==> config.mk <==
export PLATFORM = asap7
export DESIGN_NAME = fb_swap_ctrl
export DESIGN_NICKNAME = d
export VERILOG_FILES = /design/src/rtl/fb_pkg.sv /design/src/rtl/fb_write_stage.sv /design/src/rtl/fb_swap_ctrl.sv
export SDC_FILE = /design/constraint.sdc
export NUM_CORES = 1
export LEC_CHECK = 0
export BUFFER_PORTS_ARGS = -buffer_cell BUFx2_ASAP7_75t_R
export CAP_MARGIN = 20
export CORE_MARGIN = 0.75
export CORE_UTILIZATION = 31
export CORNER = TC
export DETAILED_ROUTE_END_ITERATION = 8
export PLACE_DENSITY = 0.69
export SKIP_LAST_GASP = 1
export SLEW_MARGIN = 10
export SYNTH_ARGS = -nofsm -noshare
export SYNTH_HDL_FRONTEND = slang
export SYNTH_SLANG_ARGS = --single-unit
==> constraint.sdc <==
# times in ps, capacitances in fF
create_clock -name clk_clk -period 545 [get_ports clk_clk]
set_clock_uncertainty 20 [all_clocks]
set_input_delay 0 -clock clk_clk [delete_from_list [all_inputs] [get_ports clk_clk]]
set_output_delay 0 -clock clk_clk [all_outputs]
set_load 1 [all_outputs]
==> src/rtl/fb_pkg.sv <==
// Shared types and defaults for the double-buffered framebuffer controller.
package fb_pkg;

  localparam int unsigned ADDR_W_DEF  = 17;
  localparam int unsigned DEPTH_DEF   = 76800;
  localparam int unsigned PIXEL_W_DEF = 8;
  localparam int unsigned CNT_W_DEF   = 16;

  typedef enum logic [1:0] {
    ST_DRAW       = 2'd0,
    ST_WAIT_VSYNC = 2'd1,
    ST_CLEAR      = 2'd2
  } state_e;

  // Bank A is displayed out of reset, so the processor draws into bank B first.
  localparam logic BANK_A = 1'b0;
  localparam logic BANK_B = 1'b1;

  function automatic logic back_of(input logic front);
    return ~front;
  endfunction

endpackage

==> src/rtl/fb_write_stage.sv <==
// Registered pixel write path with address range check and saturating drop counter.
// With FB_SWAP_CLEAR_EN a clear write port takes priority over processor writes.
module fb_write_stage
  import fb_pkg::*;
#(
  parameter int ADDR_W  = ADDR_W_DEF,
  parameter int DEPTH   = DEPTH_DEF,
  parameter int PIXEL_W = PIXEL_W_DEF,
  parameter int CNT_W   = CNT_W_DEF
`ifdef FB_SWAP_CLEAR_EN
  ,parameter int CLEAR_VAL = 0
`endif
) (
  input  logic               clk,
  input  logic               rst,
  input  logic               draw_en,
  input  logic               back_bank,
  input  logic               bb_we,
  input  logic [31:0]        din,
  input  logic [31:0]        waddr,
`ifdef FB_SWAP_CLEAR_EN
  input  logic               clr_we,
  input  logic [ADDR_W-1:0]  clr_addr,
`endif
  output logic               mem_we,
  output logic               mem_bank,
  output logic [ADDR_W-1:0]  mem_waddr,
  output logic [PIXEL_W-1:0] mem_wdata,
  output logic [CNT_W-1:0]   drop_cnt
);

  localparam logic [31:0] DEPTH_W = 32'(DEPTH);

  logic               mem_we_q, mem_we_d;
  logic               mem_bank_q, mem_bank_d;
  logic [ADDR_W-1:0]  mem_waddr_q, mem_waddr_d;
  logic [PIXEL_W-1:0] mem_wdata_q, mem_wdata_d;
  logic [CNT_W-1:0]   drop_cnt_q, drop_cnt_d;
  logic               accept_s;
  logic               drop_s;
  logic               unused_din;

  assign unused_din = ^din[31:PIXEL_W];

  always_comb begin
    accept_s    = bb_we & draw_en & (waddr < DEPTH_W);
    drop_s      = bb_we & ~accept_s;
    mem_bank_d  = back_bank;
    mem_we_d    = accept_s;
    mem_waddr_d = mem_waddr_q;
    mem_wdata_d = mem_wdata_q;
`ifdef FB_SWAP_CLEAR_EN
    if (clr_we) begin
      mem_we_d    = 1'b1;
      mem_waddr_d = clr_addr;
      mem_wdata_d = PIXEL_W'(CLEAR_VAL);
    end else if (accept_s) begin
      mem_waddr_d = waddr[ADDR_W-1:0];
      mem_wdata_d = din[PIXEL_W-1:0];
    end else begin
      mem_waddr_d = mem_waddr_q;
    end
`else
    if (accept_s) begin
      mem_waddr_d = waddr[ADDR_W-1:0];
      mem_wdata_d = din[PIXEL_W-1:0];
    end else begin
      mem_waddr_d = mem_waddr_q;
    end
`endif
    if (drop_s && (drop_cnt_q != {CNT_W{1'b1}})) begin
      drop_cnt_d = drop_cnt_q + CNT_W'(1);
    end else begin
      drop_cnt_d = drop_cnt_q;
    end
  end

  always_ff @(posedge clk) begin
    if (rst) begin
      mem_we_q    <= 1'b0;
      mem_bank_q  <= BANK_B;
      mem_waddr_q <= '0;
      mem_wdata_q <= '0;
      drop_cnt_q  <= '0;
    end else begin
      mem_we_q    <= mem_we_d;
      mem_bank_q  <= mem_bank_d;
      mem_waddr_q <= mem_waddr_d;
      mem_wdata_q <= mem_wdata_d;
      drop_cnt_q  <= drop_cnt_d;
    end
  end

  assign mem_we    = mem_we_q;
  assign mem_bank  = mem_bank_q;
  assign mem_waddr = mem_waddr_q;
  assign mem_wdata = mem_wdata_q;
  assign drop_cnt  = drop_cnt_q;

endmodule

==> src/rtl/fb_swap_ctrl.sv <==
// Framebuffer swap controller: steers processor writes to the back bank and flips banks on vsync.
// Optional macro FB_SWAP_CLEAR_EN adds a CLEAR state that wipes the new back bank before drawing.
module fb_swap_ctrl
  import fb_pkg::*;
#(
  parameter int ADDR_W  = ADDR_W_DEF,
  parameter int DEPTH   = DEPTH_DEF,
  parameter int PIXEL_W = PIXEL_W_DEF,
  parameter int CNT_W   = CNT_W_DEF
`ifdef FB_SWAP_CLEAR_EN
  ,parameter int CLEAR_VAL = 0
`endif
) (
  input  logic               clk_clk,
  input  logic               reset_reset,
  input  logic               bb_we,
  input  logic [31:0]        din,
  input  logic [31:0]        waddr,
  input  logic               done,
  input  logic               vsync,
  output logic               swap,
  output logic               front_sel,
  output logic               mem_we,
  output logic               mem_bank,
  output logic [ADDR_W-1:0]  mem_waddr,
  output logic [PIXEL_W-1:0] mem_wdata,
  output logic               busy,
  output logic [CNT_W-1:0]   drop_cnt
);

  state_e state_q, state_d;
  logic   front_sel_q, front_sel_d;
  logic   swap_q, swap_d;
  logic   busy_q, busy_d;
  logic   flip_s;

`ifdef FB_SWAP_CLEAR_EN
  // One extra count past the last address lets the final clear write land before swap.
  logic [ADDR_W:0]   clr_cnt_q, clr_cnt_d;
  logic              clr_last_s;
  logic              clr_we_s;
  logic [ADDR_W-1:0] clr_addr_s;
  assign clr_last_s = (clr_cnt_q == (ADDR_W+1)'(DEPTH));
`endif

  always_ff @(posedge clk_clk) begin
    if (reset_reset) begin
      state_q     <= ST_DRAW;
      front_sel_q <= BANK_A;
      swap_q      <= 1'b0;
      busy_q      <= 1'b0;
`ifdef FB_SWAP_CLEAR_EN
      clr_cnt_q   <= '0;
`endif
    end else begin
      state_q     <= state_d;
      front_sel_q <= front_sel_d;
      swap_q      <= swap_d;
      busy_q      <= busy_d;
`ifdef FB_SWAP_CLEAR_EN
      clr_cnt_q   <= clr_cnt_d;
`endif
    end
  end

  always_comb begin
    state_d = state_q;
    case (state_q)
      ST_DRAW: begin
        if (done) state_d = ST_WAIT_VSYNC;
        else      state_d = ST_DRAW;
      end
      ST_WAIT_VSYNC: begin
`ifdef FB_SWAP_CLEAR_EN
        if (vsync) state_d = ST_CLEAR;
        else       state_d = ST_WAIT_VSYNC;
`else
        if (vsync) state_d = ST_DRAW;
        else       state_d = ST_WAIT_VSYNC;
`endif
      end
      ST_CLEAR: begin
`ifdef FB_SWAP_CLEAR_EN
        if (clr_last_s) state_d = ST_DRAW;
        else            state_d = ST_CLEAR;
`else
        state_d = ST_DRAW;
`endif
      end
      default: state_d = ST_DRAW;
    endcase
  end

  always_comb begin
    flip_s      = (state_q == ST_WAIT_VSYNC) && vsync;
    front_sel_d = front_sel_q ^ flip_s;
    busy_d      = (state_d != ST_DRAW);
`ifdef FB_SWAP_CLEAR_EN
    swap_d     = (state_q == ST_CLEAR) && clr_last_s;
    clr_we_s   = (state_q == ST_CLEAR) && !clr_last_s;
    clr_addr_s = clr_cnt_q[ADDR_W-1:0];
    if (state_q == ST_CLEAR) clr_cnt_d = clr_cnt_q + (ADDR_W+1)'(1);
    else                     clr_cnt_d = '0;
`else
    swap_d = flip_s;
`endif
  end

  fb_write_stage #(
    .ADDR_W   (ADDR_W),
    .DEPTH    (DEPTH),
    .PIXEL_W  (PIXEL_W),
    .CNT_W    (CNT_W)
`ifdef FB_SWAP_CLEAR_EN
    ,.CLEAR_VAL(CLEAR_VAL)
`endif
  ) u_write (
    .clk       (clk_clk),
    .rst       (reset_reset),
    .draw_en   (state_q == ST_DRAW),
    .back_bank (back_of(front_sel_q)),
    .bb_we     (bb_we),
    .din       (din),
    .waddr     (waddr),
`ifdef FB_SWAP_CLEAR_EN
    .clr_we    (clr_we_s),
    .clr_addr  (clr_addr_s),
`endif
    .mem_we    (mem_we),
    .mem_bank  (mem_bank),
    .mem_waddr (mem_waddr),
    .mem_wdata (mem_wdata),
    .drop_cnt  (drop_cnt)
  );

  assign swap      = swap_q;
  assign front_sel = front_sel_q;
  assign busy      = busy_q;

endmodule
Word-level counts from Yosys, hierarchy flattened

Cells that the tools add are included.

Bitwise logic cells: 6
$add $sub $neg: 1
Mux-type cells: 3
$lt $le $gt $ge: 1
Reduce and logical (&&, ||, !) cells: 4
Equality and inequality tests: 2

Operators with widths:

| kind                                                                    | count |
|---|---|
| 32-bit by 17-bit < comparator with 1-bit output (second input constant) | 1 |
| 16-bit by 1-bit adder with 16-bit output (second input constant)        | 1 |
| 16-bit inequality test (second input constant)                          | 1 |
| 2-bit case mux with 2 select lines                                      | 1 |
| 1-bit AND                                                               | 3 |
| 2-bit by 1-bit == test with 1-bit output (second input constant)        | 1 |
| 1-bit logical AND                                                       | 2 |
| 2-bit logical NOT                                                       | 1 |
| 1-bit two-way mux                                                       | 2 |
| 1-bit NOT                                                               | 2 |
| 2-bit nonzero test                                                      | 1 |
| 1-bit bitwise XOR                                                       | 1 |

Bits of input ports: 69
Register bits: 48

Longest topological paths before layout

Gate-level depths: netlist of run 1.

Depth in word-level cells: 6
Mapped depth: 7
Depth with buffers taken out: 6

Hierarchy

Synthesis of run 1 repeated with hierarchy kept, for this count alone.

Cell total of the unflattened synthesis: 229
Area, all modules: 29.233 um^2

Modules (own cells, without submodules):

| module         | cells an instance | times used | area each (um^2) | sequential area each (um^2) |
|---|---|---|---|---|
| fb_write_stage | 216               | 1          | 27.498           | 12.539 |
| fb_swap_ctrl   | 13                | 1          | 1.735            | 0.875 |

Worst setup path after synthesis of run 1

Ideal clock, no wire load.

Path kind: reg2reg
Start: register u_write.drop_cnt_q[0] (netlist: u_write.drop_cnt[0])
End: register u_write.drop_cnt_q[14] (netlist: u_write.drop_cnt[14])
Clock period less this slack: 330.9 ps
Buffers on the path: 0
Arrival time: 290.8 ps
Slack: 214.1 ps
Setup time: 20.2 ps
Stages on the path, launching flop included: 7
Cell sequence: DFFHQNx1 OR4x1 OR5x1 OR3x1 OR4x1 NAND2x1 AND3x2

Cells in the longest elaborated chain, start to end: 2
Elaborated cells between the ends (all ways): 3

RTL lines:

| what                                                                                             | line                 | source |
|---|---|---|
| start: declaration                                                                               | fb_write_stage.sv:38 | `logic [CNT_W-1:0] drop_cnt_q, drop_cnt_d;` |
| start signal: assignment                                                                         | fb_write_stage.sv:90 | `drop_cnt_q <= drop_cnt_d;` |
| parallel branches: the longest is 2 deep, another holds 16-bit by 1-bit adder with 16-bit output | n/a                  |  |

Several ways; the timed one is not identified.
A chain may end at the register's enable or synchronous reset.

Worst setup path after layout of run 1

Start: register u_write.drop_cnt_q[0] (netlist: u_write.drop_cnt[0])
End: register u_write.drop_cnt_q[9] (netlist: u_write.drop_cnt[9])

Same word-level chain as after synthesis.

==> flow_summary.yaml, run 1 <==
run_status:
  outcome: "finished, final reports clean"
synth:
  synthTopCellsByArea: "DFFHQNx1 (45%), OA211x2 (10%), OR3x1 (9.7%)"
  synthSimpleGateAreaFrac: 0.277
  postSynthAreaPerCell_sq_um: 0.126
  synth.distinct_cells: 24
  synthesis.area_sq_um: 29.9
  synthAdderAreaFrac: 0
  synth-xor-area-share: 0.0273
  postSynthNetCount: 306
  synth_seq_cells: 46
  ys_seq_area_frac: 0.449
  yosys.area.top_type_share: 0.449
  yosys_warnings: 1
  post-synth-top-area-cell: "DFFHQNx1"
  synth_cells: 237
  synth_comb_area_leader: "simple AND/OR/NAND/NOR gates"
  synth-compound-area-share: 0.143
detailed_routing:
  drc: 0
  vias: 2780
  drt_iter0_drc: 52
  drt_wl_total_microns: 736
  dr.pass1.iters: 4
  routed_via_density: 5.73
  ant_nets: 0
  wire_per_inst_microns: 1.52
critical_path:
  criticalPathCategory: "flip-flop to flip-flop"
  crit_slowest_cell: "DFFHQNx1"
  max_stage_delay_ps: 77
  endpoint_kind: "flip-flop"
  cp_top_family: "simple AND/OR/NAND/NOR gates"
  path_common_cell: "OR5x1"
  critical_path_arrival_ps: 391
  required_ps: 570
  cp_max_fo: 11
  critical_path.startpoint_type: "flip-flop"
  critPathBufInv: 0
  crit_chain: "OR4x1, OR5x1, NOR2x1, OR5x1, XNOR2x2, AND2x2"
timing:
  clock.fmax_ghz: 2.74
  tightest_slew_ps: 172
  final-hold-violation-count: 0
  setup_ws_ps: 179
  hold-worst-slack_ps: 2.46
  final.setup.tns_ps: 0
  period_needed_ps: 366
  slew_headroom: 0.461
  slew_violations: 0
  setup_viol: 0
  post-route-period-util: 0.671
  rsz0062_at_grt: "false"
power_and_ir_drop:
  p_total_uw: 171
  p_comb_frac: 0.134
  power.internal_uw: 128
  pwr-share-clk: 0.278
  pwr-share-seq: 0.588
  power_density_mw_per_mm2: 3810
  switching_power_uw: 43.1
  peakVddDrop_uv: 987
  power.leakage_nw: 44.2
  switching_share: 0.252
global_route:
  globalRouteOverflowTotal: 0
  grt_pass1_vias: 2806
  grt_max_degree: 45
  grt_pass1_wl_mm: 1.20
  grt_use_total: 0.0721
clock_network:
  cts_setup_buffers: 0
  cts_root_buffer: "BUFx2"
  htreeDepth: 2
  clkSinkCount: 46
  cts_tree: "built"
  clk_latency_ps: 55
  clockBufferDepth: 2
  cts-buffers-inserted: 5
  cts.clk_slew.worst_paths_ps: 47
finish:
  instances_no_fill: 485
  diodes: 0
  fillers: 491
  multi_input_area_sq_um: 13.4
  layout.nets: 481
  register_area_sq_um: 13.4
  drive_gt1_frac: 0.574
  area_delta_synth_final_pct: 50.5
placed_design:
  place.gp.congestion: 0.513
  dp_hpwl_microns: 461
  pre_cts_slack_ps: 183
  port_buffers: 90
  place_inst: 386
die:
  rows: 36
  core_area_sq_um: 95.0
  io_pins: 115
  fp.dieW_microns: 11.3
  dieHeight_microns: 11.3
  start_util: 0.314
  dieArea_sq_um: 128
job:
  maxCapViolCount: 0
min_path:
  hold_class: "input pin to flip-flop"
-- worst min-delay path, cell delays in order --
cell,delay [ps]
BUFx2,13
BUFx2,17
BUFx2,16
OR3x1,12
OA211x2,21
-- sequential cells by signal, summed over array words and instances, names as in the netlist --
register / count
u_write.drop_cnt: 16
u_write.mem_we: 1
busy: 1
u_write.mem_waddr: 17
swap: 1
front_sel: 1
u_write.mem_bank: 1
u_write.mem_wdata: 8
-- cells in the mapped netlist, drive strengths merged --
cell type	instances
INV	48
DFFHQN	46
OR3	33
OA211	26
BUF	13
OR4	13
AND3	12
NAND2	10
AND2	7
OR5	6
OR2	5
XNOR2	5
OA21	3
OAI21	3
AO21	2
NOR2	2
AO211	1
AOI211	1
NOR3	1
-- routing by layer --
metal	vias up	global-route usage	wire length (microns)
M1	1152	-	-
M2	1398	0.148	267
M3	184	0.152	364
M4	46	0.0331	79
M5	0	0.0167	25
M6	0	0	0
M7	-	0	0
-- cell usage in the layout (no fill, tap or decap), types with 2 or more instances in the layout --
cell type,instances
OAI21x1,3
NAND2x1,10
OR5x1,6
AO21x1,2
BUFx2,184
OR2x2,4
DFFHQNx1,46
NOR2x1,2
AND3x1,11
XNOR2x2,4
INVx3,2
INVx1,48
OA211x2,26
AND2x2,7
BUFx6f,2
OA21x2,3
OR4x1,12
OR3x1,33
-- through the flow --
stage	util	cell area, sq um
floorplan	-	29.9
global placement	0.395	37.5
detailed placement	0.395	37.5
CTS	0.469	44.5
global route	0.473	45.0
finish	0.473	45.0
-- layout make-up --
| class | instances | area share |
|---|---|---|
| Clock buffer | 6 | 0.0107 |
| Clock inverter | 2 | 0.00324 |
| Inverter | 48 | 0.0467 |
| Multi-Input combinational cell | 130 | 0.297 |
| Sequential cell | 46 | 0.298 |
| Tap cell | 72 | 0.0467 |
| Timing Repair Buffer | 181 | 0.297 |
-- timing repair --
item                                   in CTS  in global routing
hold buffers                               87                  2
endpoints found under the hold margin      34                  2
resized for setup                           0                  0
-- cell families after synthesis --
group,count (synthesis)
flip-flops,46
buffers and inverters,61
AO/OA/AOI/OAI,36
XOR/XNOR,5
AND/OR/NAND/NOR,89
-- worst paths after layout --
kind / end / depth (start not counted) / slack [ps] / startpoint
setup / recovery: u_write.drop_cnt[9] / 6 / 179 / u_write.drop_cnt[0]
hold / removal: u_write.mem_waddr[12] / 5 / 2 / waddr[12]
setup reg to reg: u_write.drop_cnt[9] / 6 / 179 / u_write.drop_cnt[0]
hold reg to reg: u_write.mem_bank / 1 / 41 / front_sel
-- power by group through the flow --
stage               Sequential (mW)  Combinational [mW]  Clock (mW)
floorplan                     0.105             0.00693           0
global placement              0.105              0.0137           0
detailed placement            0.105              0.0139           0
CTS                           0.101              0.0218      0.0483
global route                  0.101              0.0240      0.0514
finish                        0.101              0.0230      0.0476
Power figures use the tool's default switching activity.
==> run 2: changes to the inputs <==
clock period = 340 ps   (was 545 ps; I/O delays follow)
==> flow_summary.yaml, run 2 (synthesis gave the netlist of run 1 again) <==
detailed_routing:
  drc: 0
  dr.pass1.iters: 4
  drt_wl_total_microns: 735
  ant_nets: 0
  wl_m4_microns: 78
  vias: 2796
  wire_per_inst_microns: 1.49
  drt_iter0_drc: 64
  routed_via_density: 5.67
  wl_m3_microns: 360
  wl_m2_microns: 270
timing:
  slew_violations: 0
  final-hold-violation-count: 0
  final.setup.tns_ps: 0
  setup_viol: 0
  rsz0062_at_grt: "false"
  slew_headroom: 0.667
  clock.fmax_ghz: 3.03
  period_needed_ps: 330
  tightest_slew_ps: 107
  setup_ws_ps: 9.79
  post-route-period-util: 0.971
clock_network:
  cts.clk_slew.worst_paths_ps: 46
  clk_latency_ps: 56
  clockBufferDepth: 2
  htreeDepth: 2
  cts-buffers-inserted: 5
  cts_root_buffer: "BUFx2"
  clkSinkCount: 46
  cts_tree: "built"
  cts_setup_buffers: 0
placed_design:
  place.gp.congestion: 0.518
  place_inst: 398
  port_buffers: 90
  dp_hpwl_microns: 481
  pre_cts_slack_ps: 8.12
finish:
  layout_common_cells: "BUFx2 (182), INVx1 (48), DFFHQNx1 (46)"
  largest_register_ffs: 17
  final_core_util: 0.486
  drive_gt1_frac: 0.587
  layout_commonest_cell: "BUFx2"
  instances_no_fill: 493
  area_delta_synth_final_pct: 54.5
  diodes: 0
  layout.nets: 489
  fillers: 499
die:
  fp.dieW_microns: 11.3
  rows: 36
  core_area_sq_um: 95.0
  dieHeight_microns: 11.3
  dieArea_sq_um: 128
  start_util: 0.314
  io_pins: 115
global_route:
  grt_use_total: 0.0720
  grt_use_m3: 0.156
  grt_pass1_vias: 2904
  use_m2: 0.140
  use_m4: 0.0354
  globalRouteOverflowTotal: 0
  grt_pass1_wl_mm: 1.20
  grt_max_degree: 35
  top_usage_layer: "M3"
min_path:
  hold_class: "input pin to flip-flop"
run_status:
  outcome: "finished, final reports clean"
job:
  maxCapViolCount: 0
critical_path:
  crit_chain: "OR4x1, OR5x2, OR3x1, OR4x1, NAND2x1, AND3x2"
  criticalPathCategory: "flip-flop to flip-flop"
  endpoint_kind: "flip-flop"
  required_ps: 364
  cp_max_fo: 6
  critPathBufInv: 0
  max_stage_delay_ps: 65
  critical_path.startpoint_type: "flip-flop"
  crit_slowest_cell: "OR5x2"
  critical_path_arrival_ps: 354
  cp_top_family: "simple AND/OR/NAND/NOR gates"
  path_common_cell: "OR4x1"
power_and_ir_drop:
  power_density_mw_per_mm2: 6790
  peakVddDrop_uv: 3110
  p_total_uw: 313
  power.leakage_nw: 46.7
==> run 2: path summary, 6_finish.rpt <==
path                                          start               endpoint  slack [ps]  depth (start not counted)
worst max-delay path            u_write.drop_cnt[3]   u_write.drop_cnt[14]          10                          6
worst min-delay path                      waddr[14]  u_write.mem_waddr[14]           2                          5
worst max register to register  u_write.drop_cnt[3]   u_write.drop_cnt[14]          10                          6
worst min register to register            front_sel       u_write.mem_bank          41                          1
==> run 2: per-stage QoR <==
step                      instance area (sq um)  hold slack (ps)
final                                      46.1             2.26
after detailed placement                   38.6           -0.680
after CTS                                  46.1            0.406
after floorplan                            29.9            -22.8
after global placement                     38.6           -0.935
after global routing                       46.1            0.347
==> run 2: where the power goes <==
part / switching [mW] / internal [mW]
combinational: 0.0150 / 0.0224
clock: 0.0533 / 0.0617
sequential: 0.000595 / 0.160
==> run 2: repair_timing <==
| action | CTS | global route |
|---|---|---|
| gates resized for setup | 0 | 2 |
| hold endpoints to repair | 38 | 0 |
| hold buffers | 87 | 0 |
| setup endpoints to repair | 0 | 3 |
==> run 2: area by class of cell <==
type / count / area [sq um] / share of cell area
Clock buffer: 8 / 1.12 / 0.0243
Inverter: 48 / 2.10 / 0.0455
Multi-Input combinational cell: 130 / 13.4 / 0.291
Sequential cell: 46 / 13.4 / 0.291
Tap cell: 72 / 2.10 / 0.0455
Timing Repair Buffer: 189 / 14.0 / 0.302
==> run 2: per-layer routing <==
| metal | up-vias | share of wire |
|---|---|---|
| M1 | 1168 | - |
| M2 | 1405 | 0.37 |
| M3 | 181 | 0.49 |
| M6 | 0 | 0 |
| M5 | 0 | 0.034 |
| M4 | 42 | 0.11 |
| M7 | - | 0 |
==> run 2: worst min-delay path, delay by kind of cell <==
family	cells	cell delay (ps)
buf+inv	3	47
simple gates	1	12
compound gates	1	22
